===== src/rtl/ram_port_ctrl.sv =====
// rtl/ram_port_ctrl.sv - single-outstanding request sequencer for one dual_port_ram port (option: RAM_PORT_CTRL_STATS_EN)
module ram_port_ctrl #(
    parameter int ADDR_W   = 8,
    parameter int DATA_W   = 32,
    parameter int READ_LAT = 1
) (
    input  logic              clk,
    input  logic              rst,
    input  logic              req_valid,
    output logic              req_ready,
    input  logic              req_we,
    input  logic [ADDR_W-1:0] req_addr,
    input  logic [DATA_W-1:0] req_wdata,
    output logic              rsp_valid,
    input  logic              rsp_ready,
    output logic [ADDR_W-1:0] rsp_addr,
    output logic [DATA_W-1:0] rsp_rdata,
    output logic              ram_en,
    output logic              ram_we,
    output logic [ADDR_W-1:0] ram_addr,
    output logic [DATA_W-1:0] ram_wdata,
    input  logic [DATA_W-1:0] ram_rdata,
    output logic              busy
`ifdef RAM_PORT_CTRL_STATS_EN
    ,
    output logic [15:0]       wr_count,
    output logic [15:0]       rd_count
`endif
);

    generate
        if (READ_LAT < 1 || READ_LAT > 4) begin : g_bad_read_lat
            $error("ram_port_ctrl: READ_LAT must be in 1..4");
        end
    endgenerate

    typedef enum logic [2:0] {
        S_IDLE,
        S_WR,
        S_RD,
        S_WAIT,
        S_RSP
    } state_t;

    localparam logic [2:0] WAIT_INIT = 3'(READ_LAT - 1);

    state_t     state;
    logic [2:0] wait_cnt;

    // Gated by rst so nothing is accepted in the reset cycle itself.
    assign req_ready = (state == S_IDLE) && !rst;
    assign busy      = (state != S_IDLE);

    always_ff @(posedge clk) begin
        if (rst) begin
            state     <= S_IDLE;
            wait_cnt  <= 3'd0;
            rsp_valid <= 1'b0;
            rsp_addr  <= '0;
            rsp_rdata <= '0;
            ram_en    <= 1'b0;
            ram_we    <= 1'b0;
            ram_addr  <= '0;
            ram_wdata <= '0;
        end else begin
            case (state)
                S_IDLE: begin
                    if (req_valid) begin
                        ram_en   <= 1'b1;
                        ram_addr <= req_addr;
                        if (req_we) begin
                            ram_we    <= 1'b1;
                            ram_wdata <= req_wdata;
                            state     <= S_WR;
                        end else begin
                            ram_we <= 1'b0;
                            state  <= S_RD;
                        end
                    end
                end
                S_WR: begin
                    ram_en <= 1'b0;
                    ram_we <= 1'b0;
                    state  <= S_IDLE;
                end
                S_RD: begin
                    ram_en   <= 1'b0;
                    wait_cnt <= WAIT_INIT;
                    state    <= S_WAIT;
                end
                S_WAIT: begin
                    // ram_addr still holds the read address, so it doubles as rsp_addr.
                    if (wait_cnt == 3'd0) begin
                        rsp_rdata <= ram_rdata;
                        rsp_addr  <= ram_addr;
                        rsp_valid <= 1'b1;
                        state     <= S_RSP;
                    end else begin
                        wait_cnt <= wait_cnt - 3'd1;
                    end
                end
                S_RSP: begin
                    if (rsp_ready) begin
                        rsp_valid <= 1'b0;
                        state     <= S_IDLE;
                    end
                end
                default: begin
                    ram_en    <= 1'b0;
                    ram_we    <= 1'b0;
                    rsp_valid <= 1'b0;
                    state     <= S_IDLE;
                end
            endcase
        end
    end

`ifdef RAM_PORT_CTRL_STATS_EN
    always_ff @(posedge clk) begin
        if (rst) begin
            wr_count <= 16'd0;
            rd_count <= 16'd0;
        end else begin
            if (state == S_WR && wr_count != 16'hFFFF) wr_count <= wr_count + 16'd1;
            if (state == S_RD && rd_count != 16'hFFFF) rd_count <= rd_count + 16'd1;
        end
    end
`endif

endmodule


===== config.mk =====
export PLATFORM = ihp-sg13g2
export DESIGN_NAME = ram_port_ctrl
export DESIGN_NICKNAME = d
export VERILOG_FILES = /design/src/rtl/ram_port_ctrl.sv
export SDC_FILE = /design/constraint.sdc
export NUM_CORES = 1
export LEC_CHECK = 0
export ABC_AREA = 1
export BUFFER_PORTS_ARGS = -buffer_cell sg13g2_buf_2
export CORE_ASPECT_RATIO = 1.75
export CORE_MARGIN = 20
export CORE_UTILIZATION = 54
export DETAILED_ROUTE_END_ITERATION = 16
export MAX_ROUTING_LAYER = Metal4
export PLACE_DENSITY = 0.88
export SLEW_MARGIN = 40
export SYNTH_ARGS = -nofsm -noshare
export SYNTH_HDL_FRONTEND = slang
export SYNTH_SLANG_ARGS = --single-unit

===== constraint.sdc =====
create_clock -name clk -period 1.6 [get_ports clk]
set_input_delay 0.16 -clock clk [delete_from_list [all_inputs] [get_ports clk]]
set_output_delay 0.16 -clock clk [all_outputs]
set_load 0.02 [all_outputs]

===== ihp-sg13g2_excerpts/config.mk =====
# Some lines of ihp-sg13g2/config.mk
# A value set with ?= is a default, which the design's own settings replace.
export DONT_USE_CELLS += \
sg13g2_lgcp_1 \
sg13g2_sighold \
sg13g2_slgcp_1 \
sg13g2_dfrbp_2
export IO_PLACER_V ?= Metal2
export IO_PLACER_H ?= Metal3
export CORE_MARGIN ?= 17.5
export PLACE_DENSITY ?= 0.65
export MIN_ROUTING_LAYER    ?= Metal2
export MAX_ROUTING_LAYER    ?= Metal5

===== ihp-sg13g2_excerpts/tech.lef =====
# Some lines of ihp-sg13g2/lef/sg13g2_tech.lef
LAYER Metal2
  TYPE ROUTING ;
  DIRECTION VERTICAL ;
  PITCH 0.48 ;
  WIDTH 0.20 ;
END Metal2
LAYER Metal3
  TYPE ROUTING ;
  DIRECTION HORIZONTAL ;
  PITCH 0.42 ;
  WIDTH 0.20 ;
END Metal3
LAYER Metal4
  TYPE ROUTING ;
  DIRECTION VERTICAL ;
  PITCH 0.48 ;
  WIDTH 0.20 ;
END Metal4
LAYER Metal5
  TYPE ROUTING ;
  DIRECTION HORIZONTAL ;
  PITCH 0.42 ;
  WIDTH 0.20 ;
END Metal5
# Some lines of ihp-sg13g2/lef/sg13g2_stdcell.lef
SITE CoreSite
  CLASS CORE ;
  SIZE 0.48 BY 3.78 ;
END CoreSite

===== ihp-sg13g2_excerpts/setRC.tcl =====
# Some lines of ihp-sg13g2/setRC.tcl
# kohm/um and pF/um, for estimates until the routed wires are extracted.
set_layer_rc -layer Metal2 -resistance 2.53519E-03 -capacitance 1.69121E-04
set_layer_rc -layer Metal3 -resistance 1.54329E-03 -capacitance 1.82832E-04
set_layer_rc -layer Metal4 -resistance 6.31424E-04 -capacitance 1.66454E-04
set_layer_rc -layer Metal5 -resistance 6.84051E-04 -capacitance 8.57431E-05
set_wire_rc -signal -resistance 2.07259E-03 -capacitance 1.73072E-04
set_wire_rc -clock -resistance 2.48603E-03 -capacitance 1.44812E-04

===== ihp-sg13g2_excerpts/cells.lib =====
/* Parts of the Liberty data used for synthesis and timing (excerpt, values as in the source). It
   holds, for a selection of cell families, the type with the most instances after synthesis of run
   1. Some cells of the worst setup path after layout of run 1 are included. Delay tables are given
   for some arcs of that path, cut to the rows and columns near its slews and loads. Where several
   tables fit an arc's edges, the slowest sets its delay; tables that set no delay on this path are
   left out. Other cells, attributes and tables are omitted. */
/* ihp-sg13g2/lib/sg13g2_stdcell_typ_1p20V_25C.lib */
library (sg13g2_stdcell_typ_1p20V_25C) {
  delay_model : table_lookup;
  capacitive_load_unit (1,pf);
  leakage_power_unit : "1pW";
  time_unit : "1ns";
  voltage_unit : "1V";
  nom_temperature : 25;
  nom_voltage : 1.2;
  operating_conditions (sg13g2_stdcell_typ_1p20V_25C) {
    process : 1;
    temperature : 25;
    voltage : 1.2;
  }
  lu_table_template (TIMING_DELAY_7x7ds1) {
    variable_1 : input_net_transition;
    variable_2 : total_output_net_capacitance;
  }
  cell (sg13g2_a21oi_1) {
    area : 9.072;
    cell_leakage_power : 114.477;
    pin (Y) {
      direction : "output";
      function : "!((A1*A2)+B1)";
      max_capacitance : 0.3;
      timing () {
        related_pin : "B1";
        timing_sense : negative_unate;
        timing_type : combinational;
        when : "(A1 * !A2)";
        cell_fall (TIMING_DELAY_7x7ds1) {
          index_1 ("0.0186, 0.0966");
          index_2 ("0.001, 0.0234, 0.039");
          values ( \
            "0.0222611, 0.0743531, 0.10908", \
            "0.0440485, 0.120523, 0.158282" \
          );
        }
      }
    }
    pin (A1) {
      direction : "input";
      capacitance : 0.00301392;
    }
    pin (A2) {
      direction : "input";
      capacitance : 0.00304949;
    }
    pin (B1) {
      direction : "input";
      capacitance : 0.00287829;
    }
  }
  cell (sg13g2_buf_1) {
    area : 7.2576;
    pin (X) {
      direction : "output";
      function : "A";
      max_capacitance : 0.3;
      timing () {
        related_pin : "A";
        timing_sense : positive_unate;
        timing_type : combinational;
        cell_fall (TIMING_DELAY_7x7ds1) {
          index_1 ("0.0186, 0.0966, 0.174");
          index_2 ("0.001, 0.0234, 0.039, 0.0648");
          values ( \
            "0.0526983, 0.107891, 0.142774, 0.200168", \
            "0.0854813, 0.142136, 0.177085, 0.234525", \
            "0.105421, 0.163464, 0.198522, 0.256115" \
          );
        }
      }
    }
    pin (A) {
      direction : "input";
      capacitance : 0.00226339;
    }
  }
  cell (sg13g2_dfrbpq_1) {
    area : 48.9888;
    cell_leakage_power : 510.516;
    pin (Q) {
      direction : "output";
      function : "IQ";
      max_capacitance : 0.3;
      timing () {
        related_pin : "CLK";
        timing_sense : non_unate;
        timing_type : rising_edge;
        cell_rise (TIMING_DELAY_7x7ds1) {
          index_1 ("0.0186, 0.0966");
          index_2 ("0.0234, 0.039");
          values ( \
            "0.221556, 0.264872", \
            "0.259702, 0.303134" \
          );
        }
      }
    }
    pin (CLK) {
      direction : "input";
      capacitance : 0.00276968;
    }
    pin (D) {
      direction : "input";
      capacitance : 0.00141962;
    }
    pin (RESET_B) {
      direction : "input";
      capacitance : 0.00508666;
    }
    ff (IQ,IQN) {
      clear : "RESET_B'";
      clocked_on : "CLK";
      next_state : "D";
    }
  }
  cell (sg13g2_inv_1) {
    area : 5.4432;
    cell_leakage_power : 63.0032;
    pin (Y) {
      direction : "output";
      function : "!(A)";
      max_capacitance : 0.3;
    }
    pin (A) {
      direction : "input";
      capacitance : 0.00286745;
    }
  }
  cell (sg13g2_nand2_1) {
    area : 7.2576;
    cell_leakage_power : 81.2456;
    pin (Y) {
      direction : "output";
      function : "!(A*B)";
      max_capacitance : 0.3;
    }
    pin (A) {
      direction : "input";
      capacitance : 0.00288593;
    }
    pin (B) {
      direction : "input";
      capacitance : 0.00297812;
    }
  }
  cell (sg13g2_nand2_2) {
    area : 10.8864;
    pin (Y) {
      direction : "output";
      function : "!(A*B)";
      max_capacitance : 0.6;
      timing () {
        related_pin : "B";
        timing_sense : negative_unate;
        timing_type : combinational;
        cell_fall (TIMING_DELAY_7x7ds1) {
          index_1 ("0.0966, 0.174, 0.3294");
          index_2 ("0.001, 0.0468, 0.078");
          values ( \
            "0.0573555, 0.170153, 0.237361", \
            "0.0707263, 0.201703, 0.271956", \
            "0.0874377, 0.253501, 0.332187" \
          );
        }
      }
    }
    pin (A) {
      direction : "input";
      capacitance : 0.00559162;
    }
    pin (B) {
      direction : "input";
      capacitance : 0.00571313;
    }
  }
  cell (sg13g2_nand2b_1) {
    area : 9.072;
    pin (Y) {
      direction : "output";
      function : "!(!A_N*B)";
      max_capacitance : 0.3;
      timing () {
        related_pin : "B";
        timing_sense : negative_unate;
        timing_type : combinational;
        cell_fall (TIMING_DELAY_7x7ds1) {
          index_1 ("0.0966, 0.174");
          index_2 ("0.0234, 0.039, 0.0648");
          values ( \
            "0.167966, 0.232847, 0.338875", \
            "0.198831, 0.266945, 0.37446" \
          );
        }
      }
    }
    pin (A_N) {
      direction : "input";
      capacitance : 0.00224218;
    }
    pin (B) {
      direction : "input";
      capacitance : 0.00302537;
    }
  }
  cell (sg13g2_nor2_2) {
    area : 10.8864;
    pin (Y) {
      direction : "output";
      function : "!(A+B)";
      max_capacitance : 0.3;
      timing () {
        related_pin : "B";
        timing_sense : negative_unate;
        timing_type : combinational;
        cell_rise (TIMING_DELAY_7x7ds1) {
          index_1 ("0.0186, 0.0966");
          index_2 ("0.0234, 0.039");
          values ( \
            "0.0993172, 0.144975", \
            "0.133242, 0.179925" \
          );
        }
      }
    }
    pin (A) {
      direction : "input";
      capacitance : 0.00580332;
    }
    pin (B) {
      direction : "input";
      capacitance : 0.00560432;
    }
  }
  cell (sg13g2_o21ai_1) {
    area : 9.072;
    cell_leakage_power : 126.64;
    pin (Y) {
      direction : "output";
      function : "!((A1+A2)*B1)";
      max_capacitance : 0.3;
      timing () {
        related_pin : "A2";
        timing_sense : negative_unate;
        timing_type : combinational;
        cell_rise (TIMING_DELAY_7x7ds1) {
          index_1 ("0.0186, 0.0966, 0.174");
          index_2 ("0.001, 0.0234, 0.039");
          values ( \
            "0.0584838, 0.216364, 0.323736", \
            "0.0878974, 0.251992, 0.359716", \
            "0.108542, 0.286795, 0.394957" \
          );
        }
      }
    }
    pin (A1) {
      direction : "input";
      capacitance : 0.00337155;
    }
    pin (A2) {
      direction : "input";
      capacitance : 0.0033406;
    }
    pin (B1) {
      direction : "input";
      capacitance : 0.00320963;
    }
  }
}

* Cells and area after synthesis of run 1, for the excerpt's cell types
Instances and area:
- dfrbpq_1 | count 89, area of all instances 4360.0 sq um
- inv_1 | count 89, area of all instances 484.4 sq um
- a21oi_1 | count 85, area of all instances 771.1 sq um
- o21ai_1 | count 82, area of all instances 743.9 sq um
- nand2_1 | count 13, area of all instances 94.3 sq um
- buf_1 | count 8, area of all instances 58.1 sq um
- nand2b_1 | count 3, area of all instances 27.2 sq um
- nand2_2 | count 2, area of all instances 21.8 sq um
- nor2_2 | count 2, area of all instances 21.8 sq um
- other types (10) | count 43, area of all instances 497.1 sq um
- total | count 416, area of all instances 7079.7 sq um

* Worst setup path after layout of run 1, arc by arc
Loads are pin plus wire capacitance. Wire resistance can move a delay away from a plain table lookup.
Start of the path: kind register to register, clock arrival at the launching flip-flop 0.2911 ns
Arc by arc:
- dfrbpq_1 | arc CLK to Q, edges rise to rise, wire delay to the input 0.0000 ns, input slew 0.0283 ns, load capacitance 0.0283 pF, arc delay 0.2397 ns, output arrival 0.5308 ns
- nand2_2 | arc B to Y, edges rise to fall, wire delay to the input 0.0004 ns, input slew 0.1204 ns, load capacitance 0.0107 pF, arc delay 0.0866 ns, output arrival 0.6178 ns
- nor2_2 | arc B to Y, edges fall to rise, wire delay to the input 0.0000 ns, input slew 0.0529 ns, load capacitance 0.0325 pF, arc delay 0.1408 ns, output arrival 0.7586 ns
- nand2b_1 | arc B to Y, edges rise to fall, wire delay to the input 0.0006 ns, input slew 0.1489 ns, load capacitance 0.0274 pF, arc delay 0.2056 ns, output arrival 0.9648 ns
- buf_1 | arc A to X, edges fall to fall, wire delay to the input 0.0005 ns, input slew 0.1732 ns, load capacitance 0.0209 pF, arc delay 0.1566 ns, output arrival 1.1220 ns
- buf_1 | arc A to X, edges fall to fall, wire delay to the input 0.0003 ns, input slew 0.0754 ns, load capacitance 0.0349 pF, arc delay 0.1581 ns, output arrival 1.2804 ns
- o21ai_1 | arc A2 to Y, edges fall to rise, wire delay to the input 0.0006 ns, input slew 0.1137 ns, load capacitance 0.0041 pF, arc delay 0.1159 ns, output arrival 1.3970 ns
- a21oi_1 | arc B1 to Y, edges rise to fall, wire delay to the input 0.0000 ns, input slew 0.0889 ns, load capacitance 0.0061 pF, arc delay 0.0588 ns, output arrival 1.4558 ns
End of the path: arrival time 1.4558 ns, data required time 1.7674 ns, slack 0.3116 ns

==> flow_summary_export.csv, run 1 <==
group,metric,value,unit
setup_path,r2r_end,"rsp_rdata[30]$_SDFFE_PP0P_",
timing,hold_viol_final,0,
synthesis,synth_warnings,1,
clock_network,path_clk_slew,0.03,ns
floorplan,io_pins,162,
route,dr.pass1.iters,4,
layout,post-route-util,78.7,%
global_routing,grt_pass1_vias,3518,
setup_path,crit_arrival,1.46,ns
timing,setup_violations,0,
floorplan,fp.dieArea,0.0242,mm²
synthesis,yosysTopAreaCell,"dfrbpq_1",
hold_path,holdPathStages,2,
synthesis,synth_top_flop_cell,"dfrbpq_1",
setup_path,worst_path_most_repeated_cell,"buf_1",
synthesis,yosys-top-cells-count,"dfrbpq_1, inv_1, a21oi_1, o21ai_1, nand2_1",
pwr,pwr-share-comb,15.4,%
layout,area_growth,40.9,%
pwr,p_leak,250,nW
synthesis,ys_top_cells_by_area,"dfrbpq_1, a21oi_1, o21ai_1",
route,avgViaCountPerCell,4.94,
setup_path,cp_max_fo,8,
pwr,power_density,681,mW/mm²
clock_network,cts-root-buf,"buf_8",
setup_path,cp.required,1.77,ns
clock_network,cts_inserted_buffers,17,
route,wl_per_cell,22.8,µm
setup_path,end_kind,"flop",
route,wl,16200,µm
floorplan,n_tap_cell,0,
pwr,pwr-share-seq,52.6,%
setup_path,startpoint_type,"flop",
setup_path,r2r_slack,0.31,ns
layout,multi_input_area,0.00189,mm²
run_status,violations,"fanout limit",
timing,drv_fanout,1,
synthesis,synth_top_area_share,61.6,%
hold_path,hp-class,"in2reg",
clock_network,cts_tree,"done",
setup_path,slowest_stage,"dfrbpq_1",
clock_network,postCtsSetupBuffers,0,
global_routing,grt_max_degree,17,
layout,fillers,488,
route,wl_metal3,6380,µm
synthesis,ys_seq_area_share,61.6,%
layout,antennaDiodeCount,0,
clock_network,insertion_delay,0.30,ns
timing,grt_setup_unrepaired,"false",
clock_network,clk_path_buf_depth,2,
timing,finClkSkew,0.00608,ns
placement,gp_congestion,0.743,
timing,worst_slew_margin_rel,88.6,%
clock_network,clock_sinks,89,
floorplan,die_w,127,µm
setup_path,reg2reg_from,"state[1]$_SDFFE_PP0P_",
layout,regArea,0.00436,mm²
hold_path,min_to,"state[2]$_SDFFE_PP0P_",
placement,dpl.cell_count,685,
synthesis,ys_seq_elements,89,
timing,clock.fmax,776,MHz
timing,fin_crit,1.29,ns
clock_network,post_cts_resized,0,
route,drt-metal2-wl,9230,µm
setup_path,reg2reg_depth,7,
placement,detailed_place_hpwl,13200,µm
hold_path,hold_start,"rst",
clock_network,cts_max_level,4,
global_routing,grt_pass1_wl,24600,µm
timing,period_share,80.5,%
timing,worst-slew-pin-transition,0.285,ns
placement,port_buffers,161,
pwr,switching_share,21.1,%
global_routing,grt_usage,13.1,%
pwr,p_int,0.00536,W
layout,fin_nets,781,
route,drt_iter0_drc,239,
global_routing,antenna_found_initial,0,
route,metal4WireLength,557,µm
floorplan,rows,39,
route,drt_drc_violations_left,0,
floorplan,core,0.0127,mm²
layout,layoutNonFillerInstCount,709,
floorplan,start_util,55.9,%
route,dr_total_vias,3503,
run_status,status,"complete, but fails checks",
clock_network,postCtsHoldBufs,0,
synthesis,yosysUniqueCellTypes,19,
floorplan,die_y,191,µm
synthesis,syn_area,0.00708,mm²
setup_path,crit_type,"reg2reg",
setup_path,max_stage_delay,0.24,ns
setup_path,path_cells,"nand2_2 > nor2_2 > nand2b_1 > buf_1 > buf_1 > o21ai_1 > a21oi_1",
setup_path,crit_buf_inv,2,
pwr,pwr-share-clk,32.0,%
pwr,ir_drop,0.0130,V
layout,drive_above_1_share,26.0,%
timing,slew_violations,0,
setup_path,critPathTopFamily,"simple AND/OR/NAND/NOR gates",
route,ant_nets,0,
pwr,power.switching,0.00143,W
synthesis,avgSynthCellArea,17.0,µm²
timing,tns,0,ns
global_routing,globalRouteOverflowTotal,0,
job,cap_viol_max_count,0,
synthesis,syn_inst,416,
-- through the flow --
stage | setup slack (ns) | area, µm² | power, W | hold WS [ns]
4_1_cts | 0.313 | 9970 | 0.00683 | 0.0309
6_report | 0.312 | 9970 | 0.00679 | 0.0442
3_5_place_dp | 0.316 | 9190 | 0.00464 | 0.274
3_3_place_gp | 0.416 | 9180 | 0.00459 | 0.263
5_1_grt | 0.212 | 9970 | 0.00704 | 0.0398
2_1_floorplan | 0.696 | 7720 | 0.00422 | 0.213
-- area by class of cell --
| type | count | area share [%] |
|---|---|---|
| clock buffers | 17 | 7.51 |
| clock inverters | 7 | 0.382 |
| inverters | 89 | 4.86 |
| multi-input cells | 210 | 18.9 |
| flip-flops and latches | 89 | 43.7 |
| tie cells | 89 | 6.48 |
| repair buffers | 208 | 18.2 |
-- cell usage in the layout (no fill, tap or decap), drive strengths merged --
cell type    n
buf        225
inv         96
dfrbpq      89
tiehi       89
a21oi       85
o21ai       82
nand2       15
nor2         9
nand3        6
nand4        3
nand2b       3
nor2b        3
a22oi        2
nor3         2
-- per-layer routing --
| metal | up-vias | GRT usage, % | part of all wire [%] |
|---|---|---|---|
| Metal1 | 1917 | - | - |
| Metal5 | - | - | 0 |
| Metal2 | 1486 | 26.0 | 57 |
| Metal3 | 100 | 13.1 | 39 |
| Metal4 | 0 | 0.117 | 3.4 |
-- flip-flops by register name, summed over array words and instances (netlist names) --
| register | flops |
|---|---|
| ram_addr | 8 |
| ram_en | 1 |
| ram_wdata | 32 |
| ram_we | 1 |
| rsp_addr | 8 |
| rsp_rdata | 32 |
| rsp_valid | 1 |
| state | 3 |
| wait_cnt | 3 |
-- cell families after synthesis --
family	count (synthesis)	share of synthesized area, %
AO/OA/AOI/OAI	169	21.7
buffers and inverters	116	11.7
flip-flops	89	61.6
AND/OR/NAND/NOR	41	4.92
other	1	0.103
-- power by group through the flow --
| stage | Sequential [W] | Combinational [W] | Clock (W) |
|---|---|---|---|
| after floorplan | 0.00374 | 0.000480 | 0 |
| after global placement | 0.00358 | 0.00100 | 0 |
| after detailed placement | 0.00360 | 0.00104 | 0 |
| after CTS | 0.00357 | 0.00105 | 0.00220 |
| after global routing | 0.00360 | 0.00115 | 0.00229 |
| final | 0.00357 | 0.00105 | 0.00217 |
-- how the worst max path moves through the flow --
stage	start	end	slack [ns]	cells past startpoint
6_report	state[1]$_SDFFE_PP0P_	rsp_rdata[30]$_SDFFE_PP0P_	0.31	7
5_1_grt	state[1]$_SDFFE_PP0P_	rsp_rdata[30]$_SDFFE_PP0P_	0.21	7
4_1_cts	state[1]$_SDFFE_PP0P_	rsp_rdata[30]$_SDFFE_PP0P_	0.31	7
3_5_place_dp	state[1]$_SDFFE_PP0P_	rsp_rdata[30]$_SDFFE_PP0P_	0.32	7
3_3_place_gp	state[1]$_SDFFE_PP0P_	rsp_rdata[28]$_SDFFE_PP0P_	0.42	7
2_1_floorplan	state[1]$_SDFFE_PP0P_	rsp_addr[7]$_SDFFE_PP0P_	0.70	7
Note: power is estimated with default switching activity, not from simulation.
==> inputs of run 2 (changes only) <==
CORE_UTILIZATION = 50   (was 54)
PLACE_DENSITY = 0.82   (was 0.88)
clock period = 1.3 ns   (was 1.6 ns; I/O delays follow)
==> run 2 against run 1 <==
Against the previous run: the flow still finishes with violations (fanout limit); cell area hardly changed; hold slack got worse by 0.033 ns; clock skew up 0.0028 ns; sequential share of layout area is essentially flat; die area up 5.9%; flip-flop and latch count did not move; clock-buffer cell count is the same; utilization down 5.3 points; maximum frequency increased by 15%; final cell count fell by 0.14%; total power rose by 23%; clock power increased by 23%; largest cell class unchanged.
==> flow_summary_export.csv, run 2 (same netlist as run 1, synthesis figures left out) <==
group,metric,value,unit
timing,timing.final.ws_setup,0.179,ns
setup_path,critPathTopFamily,"buffers and inverters",
timing,grt_setup_unrepaired,"false",
route,dr.pass1.iters,4,
hold_path,hp-class,"in2reg",
global_routing,globalRouteOverflowTotal,0,
timing,worst_slew_margin_rel,92.6,%
layout,area_growth,40.9,%
timing,setup_violations,0,
timing,slew_violations,0,
job,cap_viol_max_count,0,
floorplan,fp.dieArea,0.0257,mm²
setup_path,crit_type,"reg2reg",
setup_path,worst_path_most_repeated_cell,"buf_1",
clock_network,cts_inserted_buffers,17,
setup_path,startpoint_type,"flop",
clock_network,insertion_delay,0.29,ns
setup_path,slowest_stage,"dfrbpq_1",
setup_path,r2r_slack,0.18,ns
layout,layout_commonest_cell,"buf_2",
route,drt-metal2-wl,8560,µm
pwr,p_leak,294,nW
global_routing,grt_usage,11.8,%
route,avgViaCountPerCell,4.92,
timing,worst-slew-pin-transition,0.185,ns
layout,fin_area,0.00997,mm²
run_status,status,"complete, but fails checks",
clock_network,cts_max_level,4,
global_routing,grt_pass1_wl,23800,µm
placement,dpl.cell_count,684,
pwr,power_density,836,mW/mm²
layout,drive_above_1_share,26.4,%
route,wl_metal3,6650,µm
setup_path,cp_max_fo,8,
clock_network,cts_tree,"done",
setup_path,crit_buf_inv,3,
timing,clock.fmax,892,MHz
layout,biggestRegsByFlops,"ram_wdata: 32 flops, rsp_rdata: 32 flops",
timing,fin_crit,1.12,ns
route,routed.top_layer,"Metal4",
placement,detailed_place_hpwl,13000,µm
floorplan,io_pins,162,
route,metal4WireLength,234,µm
route,drt_iter0_drc,161,
global_routing,grt_max_degree,17,
layout,fin_nets,780,
route,wl_per_cell,21.8,µm
layout,final_cell_mix,"buf_2, inv_1, dfrbpq_1, tiehi, a21oi_1",
route,drt_drc_violations_left,0,
floorplan,die_y,197,µm
setup_path,end_kind,"flop",
placement,gp_congestion,0.735,
placement,place_ws,0.184,ns
timing,hold_viol_final,0,
timing,period_share,86.2,%
global_routing,antenna_found_initial,0,
layout,post-route-util,73.5,%
clock_network,clock_sinks,89,
timing,drv_fanout,1,
layout,antennaDiodeCount,0,
setup_path,crit_arrival,1.29,ns
run_status,violations,"fanout limit",
clock_network,cts-root-buf,"buf_8",
global_routing,grt_pass1_vias,3558,
setup_path,cp.required,1.47,ns
floorplan,start_util,52.2,%
floorplan,die_w,130,µm
setup_path,max_stage_delay,0.20,ns
route,ant_nets,0,
clock_network,clk_path_buf_depth,2,
clock_network,postCtsHoldBufs,0,
floorplan,core,0.0136,mm²
setup_path,path_cells,"nor2_2 > nand4_1 > buf_4 > buf_1 > buf_1 > o21ai_1 > a21oi_1",
placement,placed_area,0.00918,mm²
floorplan,rows,40,
timing,finClkSkew,0.00886,ns
timing,tns,0,ns
clock_network,path_clk_slew,0.03,ns
layout,layoutNonFillerInstCount,708,
pwr,ir_drop,0.0176,V
placement,port_buffers,161,
clock_network,postCtsSetupBuffers,0,
route,dr_total_vias,3483,
route,wl,15400,µm
floorplan,n_tap_cell,0,
clock_network,post_cts_resized,0,
## run 2: cell count changes in the layout (fill, tap and decap cells not counted)
cell   before  now
buf_2     162  165
buf_1      45   41
## run 2: worst reg2reg max path, delay by kind of cell (launching register included)
family / cells / stage delay [ns]
AO/OA/AOI/OAI: 2 / 0.15
flip-flops: 1 / 0.20
AND/OR/NAND/NOR: 2 / 0.27
buffers and inverters: 3 / 0.37
## run 2: final cells by class
cell class / count / area, µm²
Sequential cell: 89 / 4360
Fill cell: 625 / 3600
Multi-Input combinational cell: 210 / 1890
Timing Repair Buffer: 207 / 1810
Clock buffer: 17 / 749
Tie cell: 89 / 646
Inverter: 89 / 484
Clock inverter: 7 / 38.1
## run 2: where the power goes
| part | switching (W) | internal, W | total (W) |
|---|---|---|---|
| Sequential | 0.000142 | 0.00425 | 0.00439 |
| Clock | 0.000807 | 0.00185 | 0.00266 |
| Combinational | 0.000790 | 0.000487 | 0.00128 |
## run 2: worst paths after layout
kind                                 start                        end  cells past startpoint
setup / recovery     state[2]$_SDFFE_PP0P_  ram_wdata[3]$_SDFFE_PP0P_                      7
hold / removal                         rst        ram_en$_SDFFE_PP0P_                      2
setup reg to reg     state[2]$_SDFFE_PP0P_  ram_wdata[3]$_SDFFE_PP0P_                      7
hold reg to reg   wait_cnt[2]$_SDFFE_PP0P_   wait_cnt[2]$_SDFFE_PP0P_                      2
## run 2: metal layers
metal   track usage (%)  vias up
Metal1                -     1913
Metal4                0        0
Metal5                -        -
Metal3             12.5       59
Metal2             22.4     1511
## run 2: per-stage QoR
stage | power (W) | hold WS (ns)
finish | 0.00833 | 0.0108
global route | 0.00864 | 0.00158
CTS | 0.00839 | 0.00140
detailed placement | 0.00571 | 0.273
global placement | 0.00565 | 0.270
floorplan | 0.00519 | 0.183
